### config.mk
export PLATFORM = ihp-sg13g2
export DESIGN_NAME = div_mod_sched
export DESIGN_NICKNAME = d
export VERILOG_FILES = /design/src/rtl/div_mod_pkg.sv /design/src/rtl/div_mod_seq_core.sv /design/src/rtl/div_mod_sched.sv
export SDC_FILE = /design/constraint.sdc
export NUM_CORES = 1
export LEC_CHECK = 0
export BUFFER_PORTS_ARGS = -buffer_cell sg13g2_buf_4
export CAP_MARGIN = 25
export CORE_MARGIN = 20
export CORE_UTILIZATION = 30
export DETAILED_ROUTE_END_ITERATION = 8
export GPL_ROUTABILITY_DRIVEN = 0
export PLACE_DENSITY = 0.46
export SYNTH_ARGS = -nofsm -noshare
export SYNTH_HDL_FRONTEND = slang
export SYNTH_SLANG_ARGS = --single-unit
### constraint.sdc
create_clock -name clk -period 2.2 [get_ports clk]
set_input_delay 0.22 -clock clk [delete_from_list [all_inputs] [get_ports clk]]
set_output_delay 0.22 -clock clk [all_outputs]
set_load 0.02 [all_outputs]
### src/rtl/div_mod_pkg.sv
// Shared types and helpers for the time-multiplexed divide/modulo scheduler.
// The optional divide-by-zero flag port is controlled by DIV_MOD_SCHED_DZ_FLAG_EN.
package div_mod_pkg;

  typedef enum logic [1:0] {
    IDLE = 2'd0,
    BUSY = 2'd1,
    DONE = 2'd2
  } state_t;

  // All-ones error value of the given width, returned in a 32-bit container.
  function automatic logic [31:0] DIV_ZERO_QUOT(input int unsigned width);
    logic [31:0] v;
    v = '0;
    for (int unsigned i = 0; i < 32; i++) begin
      if (i < width) v[i] = 1'b1;
    end
    return v;
  endfunction

  function automatic logic [31:0] DIV_ZERO_REM(input int unsigned width);
    logic [31:0] v;
    v = '0;
    for (int unsigned i = 0; i < 32; i++) begin
      if (i < width) v[i] = 1'b1;
    end
    return v;
  endfunction

  // Pointer that gives the just-served requester the lowest priority.
  function automatic int unsigned rr_next(input int unsigned g, input int unsigned n);
    return (g + 1 >= n) ? 0 : g + 1;
  endfunction

endpackage

### src/rtl/div_mod_seq_core.sv
// Iterative restoring divider: loads on start, then produces one quotient bit per
// cycle MSB first; done marks the final iteration, with quot/rem showing its result.
module div_mod_seq_core #(
  parameter int NUM_W = 16,
  parameter int DEN_W = 8
) (
  input  logic             clk,
  input  logic             rst,
  input  logic             start,
  input  logic [NUM_W-1:0] num,
  input  logic [DEN_W-1:0] den,
  output logic             done,
  output logic [NUM_W-1:0] quot,
  output logic [DEN_W-1:0] rem
);

  localparam int CNT_W = $clog2(NUM_W + 1);

  logic             run_reg;
  logic [CNT_W-1:0] cnt_reg;
  logic [DEN_W-1:0] den_reg;
  logic [NUM_W-1:0] quot_reg;
  logic [DEN_W-1:0] rem_reg;

  logic [DEN_W:0]   partial;
  logic [DEN_W:0]   diff;
  logic             fits;
  logic [NUM_W-1:0] quot_next;
  logic [DEN_W-1:0] rem_next;

  // quot_reg starts as the numerator; its MSB is consumed as quotient bits shift in.
  always_comb begin
    partial   = {rem_reg, quot_reg[NUM_W-1]};
    diff      = partial - {1'b0, den_reg};
    fits      = (partial >= {1'b0, den_reg});
    rem_next  = fits ? diff[DEN_W-1:0] : partial[DEN_W-1:0];
    quot_next = {quot_reg[NUM_W-2:0], fits};
  end

  assign done = run_reg && (cnt_reg == CNT_W'(NUM_W - 1));
  assign quot = quot_next;
  assign rem  = rem_next;

  always_ff @(posedge clk) begin
    if (rst) begin
      run_reg  <= 1'b0;
      cnt_reg  <= '0;
      den_reg  <= '0;
      quot_reg <= '0;
      rem_reg  <= '0;
    end else if (start) begin
      run_reg  <= 1'b1;
      cnt_reg  <= '0;
      den_reg  <= den;
      quot_reg <= num;
      rem_reg  <= '0;
    end else if (run_reg) begin
      quot_reg <= quot_next;
      rem_reg  <= rem_next;
      cnt_reg  <= cnt_reg + 1'b1;
      if (done) run_reg <= 1'b0;
    end
  end

endmodule

### src/rtl/div_mod_sched.sv
// Round-robin scheduler sharing one iterative divider among NUM_REQ requesters.
// Define DIV_MOD_SCHED_DZ_FLAG_EN to add the rsp_dz divide-by-zero flag output.
module div_mod_sched
  import div_mod_pkg::*;
#(
  parameter int NUM_W   = 16,
  parameter int DEN_W   = 8,
  parameter int NUM_REQ = 2,
  localparam int ID_W   = $clog2(NUM_REQ)
) (
  input  logic                     clk,
  input  logic                     rst,
  input  logic [NUM_REQ-1:0]       req_valid,
  output logic [NUM_REQ-1:0]       req_ready,
  input  logic [NUM_REQ*NUM_W-1:0] req_num,
  input  logic [NUM_REQ*DEN_W-1:0] req_den,
  output logic                     rsp_valid,
  input  logic                     rsp_ready,
  output logic [ID_W-1:0]          rsp_id,
  output logic [NUM_W-1:0]         rsp_quot,
  output logic [DEN_W-1:0]         rsp_rem,
  output logic                     busy
`ifdef DIV_MOD_SCHED_DZ_FLAG_EN
  ,
  output logic                     rsp_dz
`endif
);

  localparam logic [NUM_W-1:0] DZ_QUOT = NUM_W'(DIV_ZERO_QUOT(NUM_W));
  localparam logic [DEN_W-1:0] DZ_REM  = DEN_W'(DIV_ZERO_REM(DEN_W));

  state_t            state_reg;
  state_t            state_next;
  logic [ID_W-1:0]   rr_ptr_reg;
  logic [ID_W-1:0]   grant;
  logic              grant_valid;
  logic [ID_W:0]     idx_w;
  logic [NUM_W-1:0]  sel_num;
  logic [DEN_W-1:0]  sel_den;
  logic              core_start;
  logic              core_done;
  logic [NUM_W-1:0]  core_quot;
  logic [DEN_W-1:0]  core_rem;

  // Scan from the pointer downwards in priority so the closest valid requester wins last.
  always_comb begin
    grant       = '0;
    grant_valid = 1'b0;
    idx_w       = '0;
    for (int k = NUM_REQ - 1; k >= 0; k--) begin
      idx_w = {1'b0, rr_ptr_reg} + (ID_W + 1)'(k);
      if (idx_w >= (ID_W + 1)'(NUM_REQ)) idx_w = idx_w - (ID_W + 1)'(NUM_REQ);
      if (req_valid[idx_w[ID_W-1:0]]) begin
        grant       = idx_w[ID_W-1:0];
        grant_valid = 1'b1;
      end
    end
  end

  assign sel_num = req_num[int'(grant) * NUM_W +: NUM_W];
  assign sel_den = req_den[int'(grant) * DEN_W +: DEN_W];

  always_ff @(posedge clk) begin
    if (rst) state_reg <= IDLE;
    else     state_reg <= state_next;
  end

  always_comb begin
    state_next = state_reg;
    req_ready  = '0;
    core_start = 1'b0;
    case (state_reg)
      IDLE: begin
        if (grant_valid) begin
          req_ready[grant] = 1'b1;
          if (sel_den == '0) begin
            state_next = DONE;
          end else begin
            state_next = BUSY;
            core_start = 1'b1;
          end
        end
      end
      BUSY: if (core_done) state_next = DONE;
      DONE: if (rsp_ready) state_next = IDLE;
      default: state_next = IDLE;
    endcase
  end

  assign busy = (state_reg != IDLE);

  div_mod_seq_core #(
    .NUM_W (NUM_W),
    .DEN_W (DEN_W)
  ) u_core (
    .clk   (clk),
    .rst   (rst),
    .start (core_start),
    .num   (sel_num),
    .den   (sel_den),
    .done  (core_done),
    .quot  (core_quot),
    .rem   (core_rem)
  );

`ifdef DIV_MOD_SCHED_DZ_FLAG_EN
  logic dz_reg;
  assign rsp_dz = dz_reg;
`else
  logic dz_reg;
  logic dz_unused;
  assign dz_unused = dz_reg;
`endif

  always_ff @(posedge clk) begin
    if (rst) begin
      rsp_valid  <= 1'b0;
      rsp_id     <= '0;
      rsp_quot   <= '0;
      rsp_rem    <= '0;
      rr_ptr_reg <= '0;
      dz_reg     <= 1'b0;
    end else begin
      case (state_reg)
        IDLE: begin
          if (grant_valid) begin
            rsp_id     <= grant;
            rr_ptr_reg <= ID_W'(rr_next(32'(grant), 32'(NUM_REQ)));
            // A zero divisor bypasses the core and answers on the next cycle.
            if (sel_den == '0) begin
              rsp_valid <= 1'b1;
              rsp_quot  <= DZ_QUOT;
              rsp_rem   <= DZ_REM;
              dz_reg    <= 1'b1;
            end
          end
        end
        BUSY: begin
          if (core_done) begin
            rsp_valid <= 1'b1;
            rsp_quot  <= core_quot;
            rsp_rem   <= core_rem;
          end
        end
        DONE: begin
          if (rsp_ready) begin
            rsp_valid <= 1'b0;
            dz_reg    <= 1'b0;
          end
        end
        default: ;
      endcase
    end
  end

endmodule

### ihp-sg13g2_excerpts/config.mk
# Excerpt of ihp-sg13g2/config.mk
# A value set with ?= is a default, which the design's own settings replace.
export DONT_USE_CELLS += \
sg13g2_lgcp_1 \
sg13g2_sighold \
sg13g2_slgcp_1 \
sg13g2_dfrbp_2
export IO_PLACER_V ?= Metal2
export IO_PLACER_H ?= Metal3
export CORE_MARGIN ?= 17.5
export PLACE_DENSITY ?= 0.65
export MIN_ROUTING_LAYER    ?= Metal2
export MAX_ROUTING_LAYER    ?= Metal5
### ihp-sg13g2_excerpts/tech.lef
# Excerpt of ihp-sg13g2/lef/sg13g2_tech.lef
LAYER Metal2
  TYPE ROUTING ;
  DIRECTION VERTICAL ;
  PITCH 0.48 ;
  WIDTH 0.20 ;
END Metal2
LAYER Metal3
  TYPE ROUTING ;
  DIRECTION HORIZONTAL ;
  PITCH 0.42 ;
  WIDTH 0.20 ;
END Metal3
LAYER Metal4
  TYPE ROUTING ;
  DIRECTION VERTICAL ;
  PITCH 0.48 ;
  WIDTH 0.20 ;
END Metal4
LAYER Metal5
  TYPE ROUTING ;
  DIRECTION HORIZONTAL ;
  PITCH 0.42 ;
  WIDTH 0.20 ;
END Metal5
# Excerpt of ihp-sg13g2/lef/sg13g2_stdcell.lef
SITE CoreSite
  CLASS CORE ;
  SIZE 0.48 BY 3.78 ;
END CoreSite
### ihp-sg13g2_excerpts/setRC.tcl
# Excerpt of ihp-sg13g2/setRC.tcl
# Resistance in kohm and capacitance in pF, per um of wire. Final timing uses extracted values instead.
set_layer_rc -layer Metal2 -resistance 2.53519E-03 -capacitance 1.69121E-04
set_layer_rc -layer Metal3 -resistance 1.54329E-03 -capacitance 1.82832E-04
set_layer_rc -layer Metal4 -resistance 6.31424E-04 -capacitance 1.66454E-04
set_layer_rc -layer Metal5 -resistance 6.84051E-04 -capacitance 8.57431E-05
set_wire_rc -signal -resistance 2.07259E-03 -capacitance 1.73072E-04
set_wire_rc -clock -resistance 2.48603E-03 -capacitance 1.44812E-04
### ihp-sg13g2_excerpts/cells.lib
/* Parts of the Liberty data used for synthesis and timing (excerpt, values as in the source).
   Cells: for some kinds of gate, the type with the most total area after synthesis of run 1. It
   also covers part of the worst setup path after layout of run 1. Some of that path's arcs have
   their delay table, in full. Everything else is left out. */
/* ihp-sg13g2/lib/sg13g2_stdcell_typ_1p20V_25C.lib */
library (sg13g2_stdcell_typ_1p20V_25C) {
  delay_model : table_lookup;
  capacitive_load_unit (1,pf);
  leakage_power_unit : "1pW";
  time_unit : "1ns";
  voltage_unit : "1V";
  nom_temperature : 25;
  nom_voltage : 1.2;
  operating_conditions (sg13g2_stdcell_typ_1p20V_25C) {
    process : 1;
    temperature : 25;
    voltage : 1.2;
  }
  lu_table_template (TIMING_DELAY_7x7ds1) {
    variable_1 : input_net_transition;
    variable_2 : total_output_net_capacitance;
  }
  cell (sg13g2_dfrbpq_1) {
    area : 48.9888;
    cell_leakage_power : 510.516;
    pin (Q) {
      direction : "output";
      function : "IQ";
    }
    pin (CLK) {
      direction : "input";
      capacitance : 0.00276968;
    }
    pin (D) {
      direction : "input";
      capacitance : 0.00141962;
    }
    pin (RESET_B) {
      direction : "input";
      capacitance : 0.00508666;
    }
    ff (IQ,IQN) {
      clear : "RESET_B'";
      clocked_on : "CLK";
      next_state : "D";
    }
  }
  cell (sg13g2_mux2_1) {
    area : 18.144;
    cell_leakage_power : 246.339;
    pin (X) {
      direction : "output";
      function : "(!S*A0)+(S*A1)";
    }
    pin (A0) {
      direction : "input";
      capacitance : 0.00278055;
    }
    pin (A1) {
      direction : "input";
      capacitance : 0.00288461;
    }
    pin (S) {
      direction : "input";
      capacitance : 0.00505031;
    }
  }
  cell (sg13g2_nor2_1) {
    area : 7.2576;
    cell_leakage_power : 82.9235;
    pin (Y) {
      direction : "output";
      function : "!(A+B)";
    }
    pin (A) {
      direction : "input";
      capacitance : 0.00304068;
    }
    pin (B) {
      direction : "input";
      capacitance : 0.00291906;
    }
  }
  cell (sg13g2_nor2_2) {
    area : 10.8864;
    pin (Y) {
      direction : "output";
      function : "!(A+B)";
      timing () {
        related_pin : "A";
        timing_sense : negative_unate;
        timing_type : combinational;
        cell_rise (TIMING_DELAY_7x7ds1) {
          index_1 ("0.0186, 0.0966, 0.174, 0.3294, 0.6408, 1.263, 2.5074");
          index_2 ("0.001, 0.0234, 0.039, 0.0648, 0.108, 0.18, 0.3");
          values ( \
            "0.0393946, 0.106203, 0.15156, 0.226241, 0.351065, 0.55913, 0.905332", \
            "0.0627281, 0.136898, 0.183051, 0.258155, 0.383367, 0.591488, 0.938075", \
            "0.0745904, 0.16073, 0.209575, 0.286174, 0.411712, 0.620061, 0.966714", \
            "0.0886413, 0.198483, 0.254663, 0.338018, 0.468399, 0.678387, 1.02547", \
            "0.103554, 0.253653, 0.325128, 0.424193, 0.570256, 0.792368, 1.14477", \
            "0.12346, 0.326083, 0.422011, 0.551189, 0.728166, 0.984079, 1.36435", \
            "0.151259, 0.4223, 0.551574, 0.725507, 0.961217, 1.27751, 1.72753" \
          );
        }
      }
    }
    pin (A) {
      direction : "input";
      capacitance : 0.00580332;
    }
    pin (B) {
      direction : "input";
      capacitance : 0.00560432;
    }
  }
  cell (sg13g2_o21ai_1) {
    area : 9.072;
    pin (Y) {
      direction : "output";
      function : "!((A1+A2)*B1)";
      timing () {
        related_pin : "A1";
        timing_sense : negative_unate;
        timing_type : combinational;
        cell_fall (TIMING_DELAY_7x7ds1) {
          index_1 ("0.0186, 0.0966, 0.174, 0.3294, 0.6408, 1.263, 2.5074");
          index_2 ("0.001, 0.0234, 0.039, 0.0648, 0.108, 0.18, 0.3");
          values ( \
            "0.0463427, 0.141384, 0.206096, 0.312835, 0.491527, 0.788969, 1.28459", \
            "0.0732122, 0.176555, 0.241735, 0.348663, 0.527427, 0.824863, 1.32033", \
            "0.089886, 0.206298, 0.274053, 0.382101, 0.560917, 0.858647, 1.35448", \
            "0.11147, 0.254549, 0.329951, 0.444608, 0.626838, 0.925009, 1.42063", \
            "0.137592, 0.328458, 0.419869, 0.550991, 0.749079, 1.05726, 1.55546", \
            "0.166737, 0.433131, 0.552685, 0.716619, 0.949946, 1.29328, 1.81636", \
            "0.199399, 0.565233, 0.732938, 0.954609, 1.25187, 1.66783, 2.264" \
          );
        }
      }
    }
    pin (A1) {
      direction : "input";
      capacitance : 0.00337155;
    }
    pin (A2) {
      direction : "input";
      capacitance : 0.0033406;
    }
    pin (B1) {
      direction : "input";
      capacitance : 0.00320963;
    }
  }
}
After elaboration in Yosys (flattened, before gate mapping)
Cells that the tools add are included.
{"block": "word_totals", "ff_bits": 67, "output_inout_bits": 29, "wordCells": 89}
{"block": "op_classes", "n_addsub": 6, "n_lt_le_gt_ge": 8, "eq_ne": 7, "shift": 2, "muxes": 42, "n_reduce_logical": 13}
{"operator": "2-to-1 mux 16 bit", "count": 5}
{"operator": "2-to-1 mux 8 bit", "count": 4}
{"operator": "case mux 16 bit (2 select lines)", "count": 1}
{"operator": "indexed part select 32 x 6 -> 16 bit", "count": 1}
{"operator": "2-to-1 mux 1 bit", "count": 22}
{"operator": "case mux 8 bit (2 select lines)", "count": 1}
{"operator": "indexed part select 16 x 5 -> 8 bit", "count": 1}
{"operator": "2-to-1 mux 2 bit", "count": 6}
{"operator": "greater-or-equal comparator 9 x 8 -> 1 bit", "count": 1}
{"operator": "logical NOT 8 bit", "count": 1}
{"operator": "!= test 2 bit, second input constant", "count": 4}
{"operator": "subtractor 8 bit", "count": 1}
{"operator": "less-than comparator 1 x 2 -> 1 bit, second input constant", "count": 3}
{"operator": "case mux 2 bit (3 select lines)", "count": 1}
{"operator": "nonzero test 2 bit", "count": 3}
{"operator": "adder 5 x 1 -> 5 bit, second input constant", "count": 1}
{"operator": "equality test 5 x 4 -> 1 bit, second input constant", "count": 1}
{"operator": "AND reduction 5 bit", "count": 1}
{"operator": "adder 1 x 1 -> 2 bit, second input constant", "count": 2}
{"operator": "greater-or-equal comparator 2 bit, second input constant", "count": 2}
{"operator": "AND reduction 4 bit", "count": 1}
{"operator": "case mux 1 bit (3 select lines)", "count": 1}
{"operator": "AND reduction 3 bit", "count": 1}
{"operator": "nonzero test 3 bit", "count": 1}
{"operator": "10 further kinds", "count": 12}

Logic depth before layout (Yosys ltp)
Gate-level depths: netlist of run 1.
{"block": "depth", "depth_word": 13, "depth_mapped": 11}

Hierarchy
A second synthesis of run 1 with hierarchy kept.
{"block": "unflattened", "cells_unflattened": 484, "hier_area_um2": 7473.5}
{"module": "div_mod_seq_core", "n_inst": 1, "cells_each": 304, "area_each_um2": 4409.0}
{"module": "div_mod_sched", "n_inst": 1, "cells_each": 180, "area_each_um2": 3064.5}

Worst setup path before layout of run 1
No wires, ideal clock.
{"block": "synth_timing", "kind": "flip-flop to flip-flop", "from": "register u_core.den_reg[1]", "to": "register rsp_rem[2]", "setup_time_ns": 0.139, "arrival_time_ns": 1.332, "slack_ns": 0.728, "stages_incl_launch_ff": 10, "cell_sequence": "dfrbpq_1 nand2b_1 a221oi_1 o21ai_1 a21o_1 a221oi_1 nor2_2 nor2_2 xnor2_1 a21oi_1"}
{"block": "synth_via", "elab_chain_len": 4, "word_cells_on_any_way": 5, "cone_classes": "add/sub (1); order compare (1); mux (3)"}
{"item": "start: declaration", "line": "div_mod_seq_core.sv:21", "rtl": "logic [DEN_W-1:0] den_reg;"}
{"item": "start signal: assignment", "line": "div_mod_seq_core.sv:54", "rtl": "den_reg <= den;"}
{"item": "subtractor 8 bit / greater-or-equal comparator 9 x 8 -> 1 bit (equally long branches)", "line": "div_mod_seq_core.sv:34, div_mod_seq_core.sv:35"}
{"item": "2-to-1 mux 8 bit (*)", "line": "div_mod_seq_core.sv:36", "rtl": "rem_next = fits ? diff[DEN_W-1:0] : partial[DEN_W-1:0];"}
{"item": "2-to-1 mux 8 bit (*)", "line": "div_mod_sched.sv:139", "rtl": "if (core_done) begin"}
{"item": "case mux 8 bit (2 select lines) (*)", "line": "div_mod_sched.sv:124", "rtl": "case (state_reg)"}
{"item": "end signal: assignment", "line": "div_mod_sched.sv:142", "rtl": "rsp_rem <= core_rem;"}
{"item": "end: declaration", "line": "div_mod_sched.sv:21", "rtl": "output logic [DEN_W-1:0] rsp_rem,"}
Mark *: on every way between the ends. The rest lies on a longest branch, timed or not. The select of a mux whose other input is x is not followed.
A chain may end at the register's enable or synchronous reset.

Worst setup path after layout of run 1
{"block": "layout_timing", "from": "register u_core.den_reg[1]", "to": "register rsp_rem[1]"}
Same word-level chain as after synthesis.

Use of the excerpt's cells after synthesis of run 1
{"cell_type": "dfrbpq_1", "count": 67, "area_um2": 3282.2}
{"cell_type": "mux2_1", "count": 39, "area_um2": 707.6}
{"cell_type": "nor2_1", "count": 69, "area_um2": 500.8}
{"cell_type": "o21ai_1", "count": 44, "area_um2": 399.2}
{"cell_type": "nor2_2", "count": 5, "area_um2": 54.4}
{"cell_type": "other types (20)", "count": 186, "area_um2": 1672.8}
{"cell_type": "all cells", "count": 410, "area_um2": 6617.0}

Slew, load and delay along the final worst setup path of run 1
With extracted wires. A load is pins plus wire; the timer also models wire resistance, so a delay can differ from the table's value at that load.
{"block": "layout_launch", "kind": "flip-flop to flip-flop", "launch_clock_arrival_ns": 0.2871}
{"cell_type": "dfrbpq_1", "pins": "CLK->Q", "edges": "rise->fall", "input_wire_delay_ns": 0.0000, "in_slew_ns": 0.0268, "output_load_pF": 0.0202, "cell_delay_ns": 0.2050}
{"cell_type": "nand2b_1", "pins": "A_N->Y", "edges": "fall->fall", "input_wire_delay_ns": 0.0003, "in_slew_ns": 0.0696, "output_load_pF": 0.0077, "cell_delay_ns": 0.1125}
{"cell_type": "a221oi_1", "pins": "B1->Y", "edges": "fall->rise", "input_wire_delay_ns": 0.0000, "in_slew_ns": 0.0626, "output_load_pF": 0.0124, "cell_delay_ns": 0.2132}
{"cell_type": "o21ai_1", "pins": "A1->Y", "edges": "rise->fall", "input_wire_delay_ns": 0.0001, "in_slew_ns": 0.2141, "output_load_pF": 0.0138, "cell_delay_ns": 0.1656}
{"cell_type": "a21o_1", "pins": "A2->X", "edges": "fall->fall", "input_wire_delay_ns": 0.0002, "in_slew_ns": 0.1164, "output_load_pF": 0.0120, "cell_delay_ns": 0.1696}
{"cell_type": "a221oi_1", "pins": "A1->Y", "edges": "fall->rise", "input_wire_delay_ns": 0.0001, "in_slew_ns": 0.0535, "output_load_pF": 0.0139, "cell_delay_ns": 0.2358}
{"cell_type": "nor2_2", "pins": "B->Y", "edges": "rise->fall", "input_wire_delay_ns": 0.0002, "in_slew_ns": 0.2326, "output_load_pF": 0.0583, "cell_delay_ns": 0.1907}
{"cell_type": "nor2_2", "pins": "A->Y", "edges": "fall->rise", "input_wire_delay_ns": 0.0008, "in_slew_ns": 0.1395, "output_load_pF": 0.0056, "cell_delay_ns": 0.0859}
{"cell_type": "xnor2_1", "pins": "B->Y", "edges": "rise->rise", "input_wire_delay_ns": 0.0000, "in_slew_ns": 0.0526, "output_load_pF": 0.0137, "cell_delay_ns": 0.1365}
{"cell_type": "a21oi_1", "pins": "A2->Y", "edges": "rise->fall", "input_wire_delay_ns": 0.0003, "in_slew_ns": 0.1403, "output_load_pF": 0.0023, "cell_delay_ns": 0.0898}
{"block": "layout_path_end", "arrival_time_ns": 1.8938, "required_ns": 2.3600, "slack_ns": 0.4662}

==> results of run 1 <==
[stage by stage]
step | std cells | setup WS [ps] | instance area [um^2] | hold WS, ps
3_3_place_gp | 565 | 457 | 8330 | 278
4_1_cts | 595 | 464 | 9150 | 62.7
2_1_floorplan | 476 | 728 | 7100 | 279
5_1_grt | 595 | 314 | 9150 | 59.4
3_5_place_dp | 565 | 433 | 8330 | 283
6_report | 595 | 466 | 9150 | 82.2
[report_power, final]
part           total [mW]  switching, mW  internal, mW
sequential           1.75         0.0324          1.72
clock                1.56          0.452          1.10
combinational       0.364          0.183         0.180
total                3.67          0.668          3.00
[worst min-delay path by stage]
stage / startpoint / endpoint / slack [ps] / cells after the start
floorplan: rr_ptr_reg / rr_ptr_reg / 280 / 2
global placement: rsp_quot[6] / rsp_quot[6] / 280 / 2
detailed placement: rsp_quot[5] / rsp_quot[5] / 280 / 2
CTS: rst / u_core.quot_reg[1] / 60 / 2
global route: rst / u_core.quot_reg[1] / 60 / 2
finish: rst / u_core.quot_reg[1] / 80 / 2
[Yosys cell counts]
master	n	area, um^2
a21o_1	3	38.1
nor2_1	69	501
nor2_2	5	54.4
buf_1	20	145
tiehi	1	7.26
a221oi_1	2	29.0
nor4_1	5	54.4
o21ai_1	44	399
nand4_1	2	21.8
nand2_1	10	72.6
dfrbpq_1	67	3280
a21oi_1	39	354
mux2_1	39	708
buf_2	1	9.07
nor3_1	29	263
nor2b_1	9	81.6
a22oi_1	2	21.7
xnor2_1	12	174
nand3_1	5	45.4
inv_1	27	147
nand2b_1	5	45.4
or2_1	3	27.2
and2_1	4	36.3
nor2b_2	1	12.7
xor2_1	6	87.1
[per-layer routing]
metal	part of all wire	up-vias
Metal4	0.0026	0
Metal2	0.56	1359
Metal1	-	1733
Metal5	0	-
Metal3	0.44	10
[kinds of logic (layout without fill, tap and decap cells)]
family                    Yosys count  in the layout  synth area share
xor gates and xnor gates           18             18            0.0395
other                               1             67           0.00110
and+or+nand+nor                   147            147             0.184
buffers and inverters              48            167            0.0455
AOI/OAI and AO/OA                  90             90             0.127
muxes                              39             39             0.107
DFF                                67             67             0.496
[cell type report]
cell class,instances,share of cell area
sequential,67,0.359
multi-input combinational,294,0.331
timing repair buffer,110,0.152
clock buffer,17,0.0819
tie,67,0.0532
inverter,27,0.0161
clock inverter,13,0.00774
[worst max-delay path, cell delays in order (launching register included)]
cell and delay, ps:
dfrbpq_1 210, nand2b_1 110, a221oi_1 210, o21ai_1 170, a21o_1 170, a221oi_1 240
nor2_2 190, nor2_2 90, xnor2_1 140, a21oi_1 90
==> results.md, run 1 <==
- Area occupied by multi-input gates: 0.00303 mm^2
- Htree depth: 4
- Setup crit end: rsp_rem[1]
- Leak: 813 nW
- Total power: 3.67 mW
- Slew headroom: 0.851
- DRC Markers: 0
- Slew Limit Fails: 0
- Setup Skew: 6.94 ps
- Slew @ Worst Pin: 373 ps
- Die height: 189 um
- # nets final: 637
- Fillers: 1332
- MaxCap Viol Count: 0
- GRT Max-Usage Layer: Metal2
- TNS Setup: 0 ps
- Vias: 3102
- Die W: 189 um
- Initial core utilization: 0.311
- Worst-Skew Late Latency: 290 ps
- CP endpoint kind: flip-flop
- Max-fanout violation count: 1
- I/O pin count: 82
- Rows: 38
- Crit Reg-Reg Endpoint: rsp_rem[1]
- Metal2 usage: 0.144
- Hpwl dp: 12.0 mm
- Initial antenna violation count: 0
- Total number of yosys warnings: 1
- WL Metal3: 6.51 mm
- CORE AREA: 0.0213 mm^2
- Vias/cell: 5.21
- Remaining antenna violation count: 0
- Vias in the first global route: 3384
- Metal3 usage: 0.0922
- Ant diodes: 0
- Post-CTS Resized: 0
- CTS max path bufs: 2
- Reg2reg path depth: 9
- Clock Sink Count: 67
- Finish-stage setup viols: 0
- DRT Pass-1 Iters: 4
- Mean Syn Cell Area: 16.1 um^2
- I/O Buffers: 81
- Layout area overhead: 38.3%
- Setup CP Type: flip-flop to flip-flop
- 1st-iter DRT viols: 99
- Cell area after synthesis: 0.00662 mm^2
- CP Launch Type: flip-flop
- Post-synthesis cell count: 410
- Reg-to-Reg Start: u_core.den_reg[1]
- Max Freq: 577 MHz
- Post-DR wirelength/cell: 24.7 um
- Final Hold Fails: 0
- Worst vdd ir: 4.98 mV
- Clock Pin Slew Worst Setup and Hold Paths: 30 ps
- Register area share after synthesis: 0.496
- CTS tree: built
- #FFs+latches synth: 67
- RSZ-0062 raised after global routing: false
- Metal4 WL post-DR: 38 um
- Post-Route Utilization: 0.429
- PwrDens: 401 mW/mm^2
- Failing checks: max-fanout violations
- Worst-path maximum fanout: 8
- WP data arrival: 1890 ps
- CP Launch Point: u_core.den_reg[1]
- Min-Delay Path Class: input pin to flip-flop
- Total grt overflow: 0
- Hold buffers post-CTS: 0
- GRT Overall Usage: 0.0577
- First-pass GRT wire length: 23.1 mm
- Metal4 Track Usage GR: 0
- Post-CTS Setup Repair Bufs: 0
- R2R setup slack: 470 ps
- Most common cell after layout, fill and taps aside: buf_4
- Share of cells above drive strength 1: 0.175
- Fin crit share: 0.788
- Yosys cell types: 25
- Clock root buffer: buf_8
- Outcome: complete, but fails checks
- Die area: 0.0355 mm^2
- Wire length on Metal2: 8.18 mm
- Tapcell count: 0
- Pin count of the biggest net entering global routing: 17
- Tmin final: 1730 ps
- Final WL: 14.7 mm
- CTS Buf Count: 17
- Data required time of the critical path: 2360 ps
- Most frequent cells in the layout: buf_4, nor2_1, dfrbpq_1, tiehi, o21ai_1
- Register area: 0.00328 mm^2
Note: power is estimated with default switching activity, not from simulation.
==> run 2, diff against run 1 <==
Clock period 2.2 ns to 1.62 ns, I/O delays scaled along.
==> results.md, run 2 (synthesized netlist as in run 1, its figures left out) <==
- Clock Sink Count: 67 (unchanged)
- Worst-Skew Late Latency: 290 ps (about the same)
- Finish-stage setup viols: 0 (unchanged)
- DRT Pass-1 Iters: 4 (unchanged)
- Min-Delay Path Class: input pin to flip-flop
- CP endpoint kind: flip-flop
- Outcome: complete, but fails checks
- Final instance area: 0.00948 mm^2 (+3.6%)
- Worst-path maximum fanout: 7 (-1)
- Final Hold Fails: 0 (unchanged)
- Clock root buffer: buf_8
- Htree depth: 4 (unchanged)
- Hold Path Cell Cnt: 4 (+2)
- Slew Limit Fails: 0 (unchanged)
- MaxCap Viol Count: 0 (unchanged)
- Slowest stage delay, CP: 210 ps (-30 ps)
- Reg-to-Reg Start: u_core.den_reg[1]
- Post-DR wirelength/cell: 23.9 um (-3.2%)
- Tmin final: 1560 ps (-174 ps)
- Worst hold slack: 135 ps (+53.0 ps)
- CP max stage cell: a221oi_1
- CORE AREA: 0.0213 mm^2 (unchanged)
- Remaining antenna violation count: 0 (unchanged)
- Failing checks: max-fanout violations
- Finished Layout Cells: 624 (+4.9%)
- Vias in the first global route: 3434 (+1.5%)
- Data required time of the critical path: 1780 ps (-580 ps)
- Leak: 795 nW (-2.1%)
- Post-Route Utilization: 0.445 (+0.0156)
- Worst vdd ir: 9.22 mV (+85%)
- Total grt overflow: 0 (unchanged)
- Placed Instances: 578 (+2.3%)
- RSZ-0062 raised after global routing: true
- Rows: 38 (unchanged)
- Tapcell count: 0 (unchanged)
- CTS Buf Count: 17 (unchanged)
- Setup Skew: 6.60 ps (-0.345 ps)
- Clock Pin Slew Worst Setup and Hold Paths: 30 ps (about the same)
- PwrDens: 534 mW/mm^2 (+33%)
- WP data arrival: 1730 ps (-160 ps)
- Most frequent cells in the layout: buf_4, nor2_1, tiehi, dfrbpq_1, buf_1
- First-pass GRT wire length: 23.2 mm (+0.62%)
- Pin count of the biggest net entering global routing: 17 (unchanged)
- 1st-iter DRT viols: 93 (-6.1%)
- Slew @ Worst Pin: 286 ps (-86.3 ps)
- Crit Reg-Reg Endpoint: rsp_rem[5]
- DP Area: 0.00851 mm^2 (+2.2%)
- # nets final: 666 (+4.6%)
- Final Worst Setup Slack: 59.8 ps (-406 ps)
- Setup CP Type: flip-flop to flip-flop
- Die height: 189 um (unchanged)
- Layout area overhead: 43.3%
- Ant diodes: 0 (unchanged)
- I/O Buffers: 81 (unchanged)
- Cells along the critical path: nand2b_1 > a221oi_1 > o21ai_1 > a21o_1 > a221oi_1 > nor2_2 > buf_2 > a21oi_2 > a21oi_2
- Reg2reg path depth: 9 (unchanged)
- Vias: 3199 (+3.1%)
- Min-delay src: rsp_ready
- Vias/cell: 5.13 (-1.7%)
- Hold Path End: state_reg[1]
- Initial core utilization: 0.311 (unchanged)
- Die W: 189 um (unchanged)
- GRT Overall Usage: 0.0581 (+0.000381)
- Slew headroom: 0.886 (+0.0344)
- Fillers: 1329 (-0.23%)
- DRC Markers: 0 (unchanged)
- Max Freq: 641 MHz (+11%)
- R2R setup slack: 60 ps (-410 ps)
- Hpwl dp: 12.0 mm (about the same)
- Most common cell after layout, fill and taps aside: buf_4
- CTS tree: built
- Initial antenna violation count: 0 (unchanged)
- Fin crit share: 0.963 (+0.175)
- Worst slack at placement: 3.25 ps (-430 ps)
- Share of cells above drive strength 1: 0.199 (+0.0239)
- Max-fanout violation count: 1 (unchanged)
- Die area: 0.0355 mm^2 (unchanged)
- CP Launch Type: flip-flop
- Final WL: 14.9 mm (+1.5%)
- CTS max path bufs: 2 (unchanged)
- I/O pin count: 82 (unchanged)
[run 2: cell types whose count changed in the layout (fill, tap and decap cells not counted), sizes merged]
cell  previous run  this run
buf            127       156
[run 2: timing repair]
| action | CTS | global route |
|---|---|---|
| setup buffers | 10 | 8 |
| pin swaps | 5 | 8 |
| resized for setup | 0 | 9 |
| endpoints found under the hold margin | 0 | 0 |
| hold buffers | 0 | 0 |
| setup endpoints to repair | 2 | 13 |
[run 2: area by class of cell]
class                   instances  area (um^2)  area share
inverters                      27          147      0.0155
flip-flops and latches         67         3290       0.347
repair buffers                139         1690       0.178
clock inverters                13         70.8     0.00746
multi-input cells             294         3050       0.322
clock buffers                  17          749      0.0790
tie cells                      67          486      0.0513
[run 2: worst max-delay path: cells and delay by family, from the launching register on]
kind | cells | cell delay (ps)
AO/OA/AOI/OAI | 6 | 880
buffers and inverters | 1 | 110
flip-flops | 1 | 190
AND/OR/NAND/NOR | 2 | 260
[run 2: stage by stage]
stage,setup TNS [ps],power (mW)
after CTS,0,5.09
after global routing,-563,5.25
after detailed placement,0,2.91
final,0,5.06
after floorplan,0,2.71
after global placement,0,2.91
[run 2: worst max path at each step]
stage / from / end / depth (start not counted)
floorplan: u_core.den_reg[1] / rsp_rem[2] / 9
global placement: u_core.den_reg[1] / rsp_rem[1] / 9
detailed placement: u_core.den_reg[1] / rsp_rem[1] / 9
CTS: u_core.den_reg[1] / u_core.rem_reg[1] / 9
global route: u_core.den_reg[1] / u_core.rem_reg[1] / 9
finish: u_core.den_reg[1] / rsp_rem[5] / 9
[run 2: layer usage]
metal   vias up  wire length, um  track usage
Metal5        -                0            0
Metal4        0              126            0
Metal3       25             6570       0.0926
Metal2     1382             8240        0.146
Metal1     1792                -            -
[run 2: where the power goes]
| group | total, mW | switching (mW) | internal (mW) |
|---|---|---|---|
| Combinational | 0.556 | 0.266 | 0.289 |
| Clock | 2.13 | 0.631 | 1.50 |
| Sequential | 2.38 | 0.0421 | 2.33 |
==> run 3, diff against run 2 <==
Settings changed: ABC_AREA set to 1.
==> results.md, run 3 <==
- CTS Buf Count: 17 (unchanged)
- Total grt overflow: 0 (unchanged)
- 1st-iter DRT viols: 90 (-3.2%)
- Slowest stage delay, CP: 180 ps (-30 ps)
- #FFs+latches synth: 67 (unchanged)
- Worst-path maximum fanout: 8 (+1)
- Finish-stage setup viols: 0 (unchanged)
- Most common cell after layout, fill and taps aside: buf_4
- Tmin final: 1520 ps (-43.6 ps)
- CTS max path bufs: 2 (unchanged)
- Worst vdd ir: 10.1 mV (+9.9%)
- Die W: 190 um (+0.83%)
- Fin crit share: 0.936 (-0.0269)
- Max-fanout violation count: 1 (unchanged)
- Cells along the critical path: nand2b_1 > nand2_2 > buf_8 > o21ai_1 > nand2_1 > nor3_2 > a21oi_2 > nor2_2 > nand2_2 > nor2_2 > buf_8 > buf_2 > a21oi_1
- # nets final: 675 (+1.4%)
- MaxCap Viol Count: 0 (unchanged)
- Tapcell count: 0 (unchanged)
- Ant diodes: 0 (unchanged)
- Leak: 806 nW (+1.4%)
- Initial core utilization: 0.314 (+0.00351)
- I/O pin count: 82 (unchanged)
- Count leader, synth: dfrbpq_1
- Final WL: 14.7 mm (-1.8%)
- Rows: 38 (unchanged)
- Vias: 3190 (-0.28%)
- Total power: 6.46 mW (+28%)
- Htree depth: 4 (unchanged)
- Worst slack at placement: -65.5 ps (-68.8 ps)
- Slew headroom: 0.916 (+0.0306)
- PwrDens: 671 mW/mm^2 (+26%)
- CTS tree: built
- CP Launch Type: flip-flop
- Min-Delay Path Class: input pin to flip-flop
- GRT Overall Usage: 0.0569 (-0.00118)
- Placed Instances: 588 (+1.7%)
- Hold buffers post-CTS: 0 (unchanged)
- CORE AREA: 0.0215 mm^2 (+0.97%)
- Finished Layout Cells: 633 (+1.4%)
- Most frequent cells in the layout: buf_4, tiehi, dfrbpq_1, inv_1, a21oi_1
- Total number of yosys warnings: 1 (unchanged)
- Layout area overhead: 42.6%
- Synth Flop Type: dfrbpq_1
- Final Worst Setup Slack: 103 ps (+43.6 ps)
- Mean Syn Cell Area: 16.1 um^2 (-0.32%)
- Hold Path Cell Cnt: 2 (-2)
- Most common library cells after synthesis: dfrbpq_1, a21oi_1, inv_1
- Max Freq: 659 MHz (+2.9%)
- First-pass GRT wire length: 23.1 mm (-0.37%)
- CP endpoint kind: flip-flop
- Pin count of the biggest net entering global routing: 17 (unchanged)
- Post-Route Utilization: 0.448 (+0.00289)
- Share of cells above drive strength 1: 0.297 (+0.0983)
- Clock Sink Count: 67 (unchanged)
- RSZ-0062 raised after global routing: true
- Clock Pin Slew Worst Setup and Hold Paths: 30 ps (about the same)
- Die height: 190 um (+0.83%)
- Post-synthesis cell count: 420 (+2.4%)
- Data required time of the critical path: 1790 ps (about the same)
- Metal4 WL post-DR: 115 um (-8.7%)
- CP Buf/Inv Count: 3 (+2)
- I/O Buffers: 81 (unchanged)
- Slew @ Worst Pin: 210 ps (-76.7 ps)
- Yosys cell types: 28 (+12%)
- Hpwl dp: 12.0 mm (about the same)
- Register area share after synthesis: 0.486 (-0.0102)
- Setup Skew: 2.68 ps (-3.92 ps)
- Final Hold Fails: 0 (unchanged)
- Clock root buffer: buf_8
- Synth area leader: dfrbpq_1
- Post-DR wirelength/cell: 23.2 um (-3.2%)
- Vias in the first global route: 3576 (+4.1%)
- DRC Markers: 0 (unchanged)
- Fillers: 1337 (+0.60%)
- Failing checks: max-fanout violations
- Wire length on Metal2: 7.68 mm (-6.8%)
- Synth area leaders: dfrbpq_1, a21oi_1, o21ai_1
- Die area: 0.0361 mm^2 (+1.7%)
- Levels on crit path: 13 (+4)
- CP delay by family, top: simple AND/OR/NAND/NOR gates
- Vias/cell: 5.04 (-1.7%)
- Cell area after synthesis: 0.00676 mm^2 (+2.1%)
- Outcome: complete, but fails checks
- WP data arrival: 1690 ps (-40 ps)
- Setup CP Type: flip-flop to flip-flop
- WL Metal3: 6.88 mm (+4.7%)
- Initial antenna violation count: 0 (unchanged)
- Reg2reg path depth: 13 (+4)
- Slew Limit Fails: 0 (unchanged)
- Synth top area share: 0.486 (-0.0102)
- DRT Pass-1 Iters: 4 (unchanged)
- Remaining antenna violation count: 0 (unchanged)
- CP max stage cell: dfrbpq_1
- Worst-Skew Late Latency: 290 ps (about the same)
-- run 3: routing by layer --
layer	global-route usage	part of all wire
Metal2	0.132	0.52
Metal3	0.0987	0.47
Metal4	0	0.0078
Metal5	0	0
-- run 3: worst register-to-register path, stage by stage, from the launching register on --
cell,delay [ps]
dfrbpq_1,180
nand2b_1,80
nand2_2,110
buf_8,110
o21ai_1,120
nand2_1,90
nor3_2,130
a21oi_2,90
nor2_2,70
nand2_2,110
nor2_2,80
buf_8,90
buf_2,90
a21oi_1,60
-- run 3: timing repair --
action                     in CTS  in global routing
setup buffers                   1                 14
setup endpoints to repair      20                 51
pin swaps                       1                 17
gates resized for setup         7                 28
-- run 3: power breakdown --
| group | total, mW | internal [mW] | switching (mW) |
|---|---|---|---|
| Combinational | 1.59 | 0.728 | 0.864 |
| Sequential | 2.75 | 2.62 | 0.130 |
| Clock | 2.12 | 1.50 | 0.623 |
-- run 3: stage by stage --
step	TNS [ps]	hold WS, ps	instance area (um^2)
after floorplan	0	275	7240
after global placement	0	287	8530
after detailed placement	-858	295	8530
after CTS	0	32.2	9400
after global routing	-208	33.8	9630
final	0	45.9	9630
-- run 3: final cells by class --
| type | instances | area, um^2 | share of cell area |
|---|---|---|---|
| Timing Repair Buffer | 137 | 1830 | 0.189 |
| Sequential cell | 67 | 3290 | 0.341 |
| Inverter | 54 | 323 | 0.0335 |
| Multi-Input combinational cell | 278 | 2890 | 0.300 |
| Clock inverter | 13 | 70.8 | 0.00734 |
| Tie cell | 67 | 486 | 0.0505 |
| Clock buffer | 17 | 749 | 0.0778 |
-- run 3: path summary, 6_finish.rpt --
path | slack, ps | to | from
max | 100 | rsp_quot[4] | rr_ptr_reg
min | 50 | u_core.quot_reg[4] | rst
max reg2reg | 100 | rsp_quot[4] | rr_ptr_reg
min reg2reg | 300 | u_core.den_reg[1] | u_core.den_reg[1]
-- run 3: cells by family (layout without fill, tap and decap cells) --
kind of cell	count (synthesis)	count (layout)	share of synthesized area
and+or+nand+nor	126	126	0.168
AOI/OAI and AO/OA	123	123	0.182
buffers and inverters	74	221	0.0913
DFF	67	67	0.486
muxes	18	18	0.0483
xor gates and xnor gates	11	11	0.0236
other	1	67	0.00107
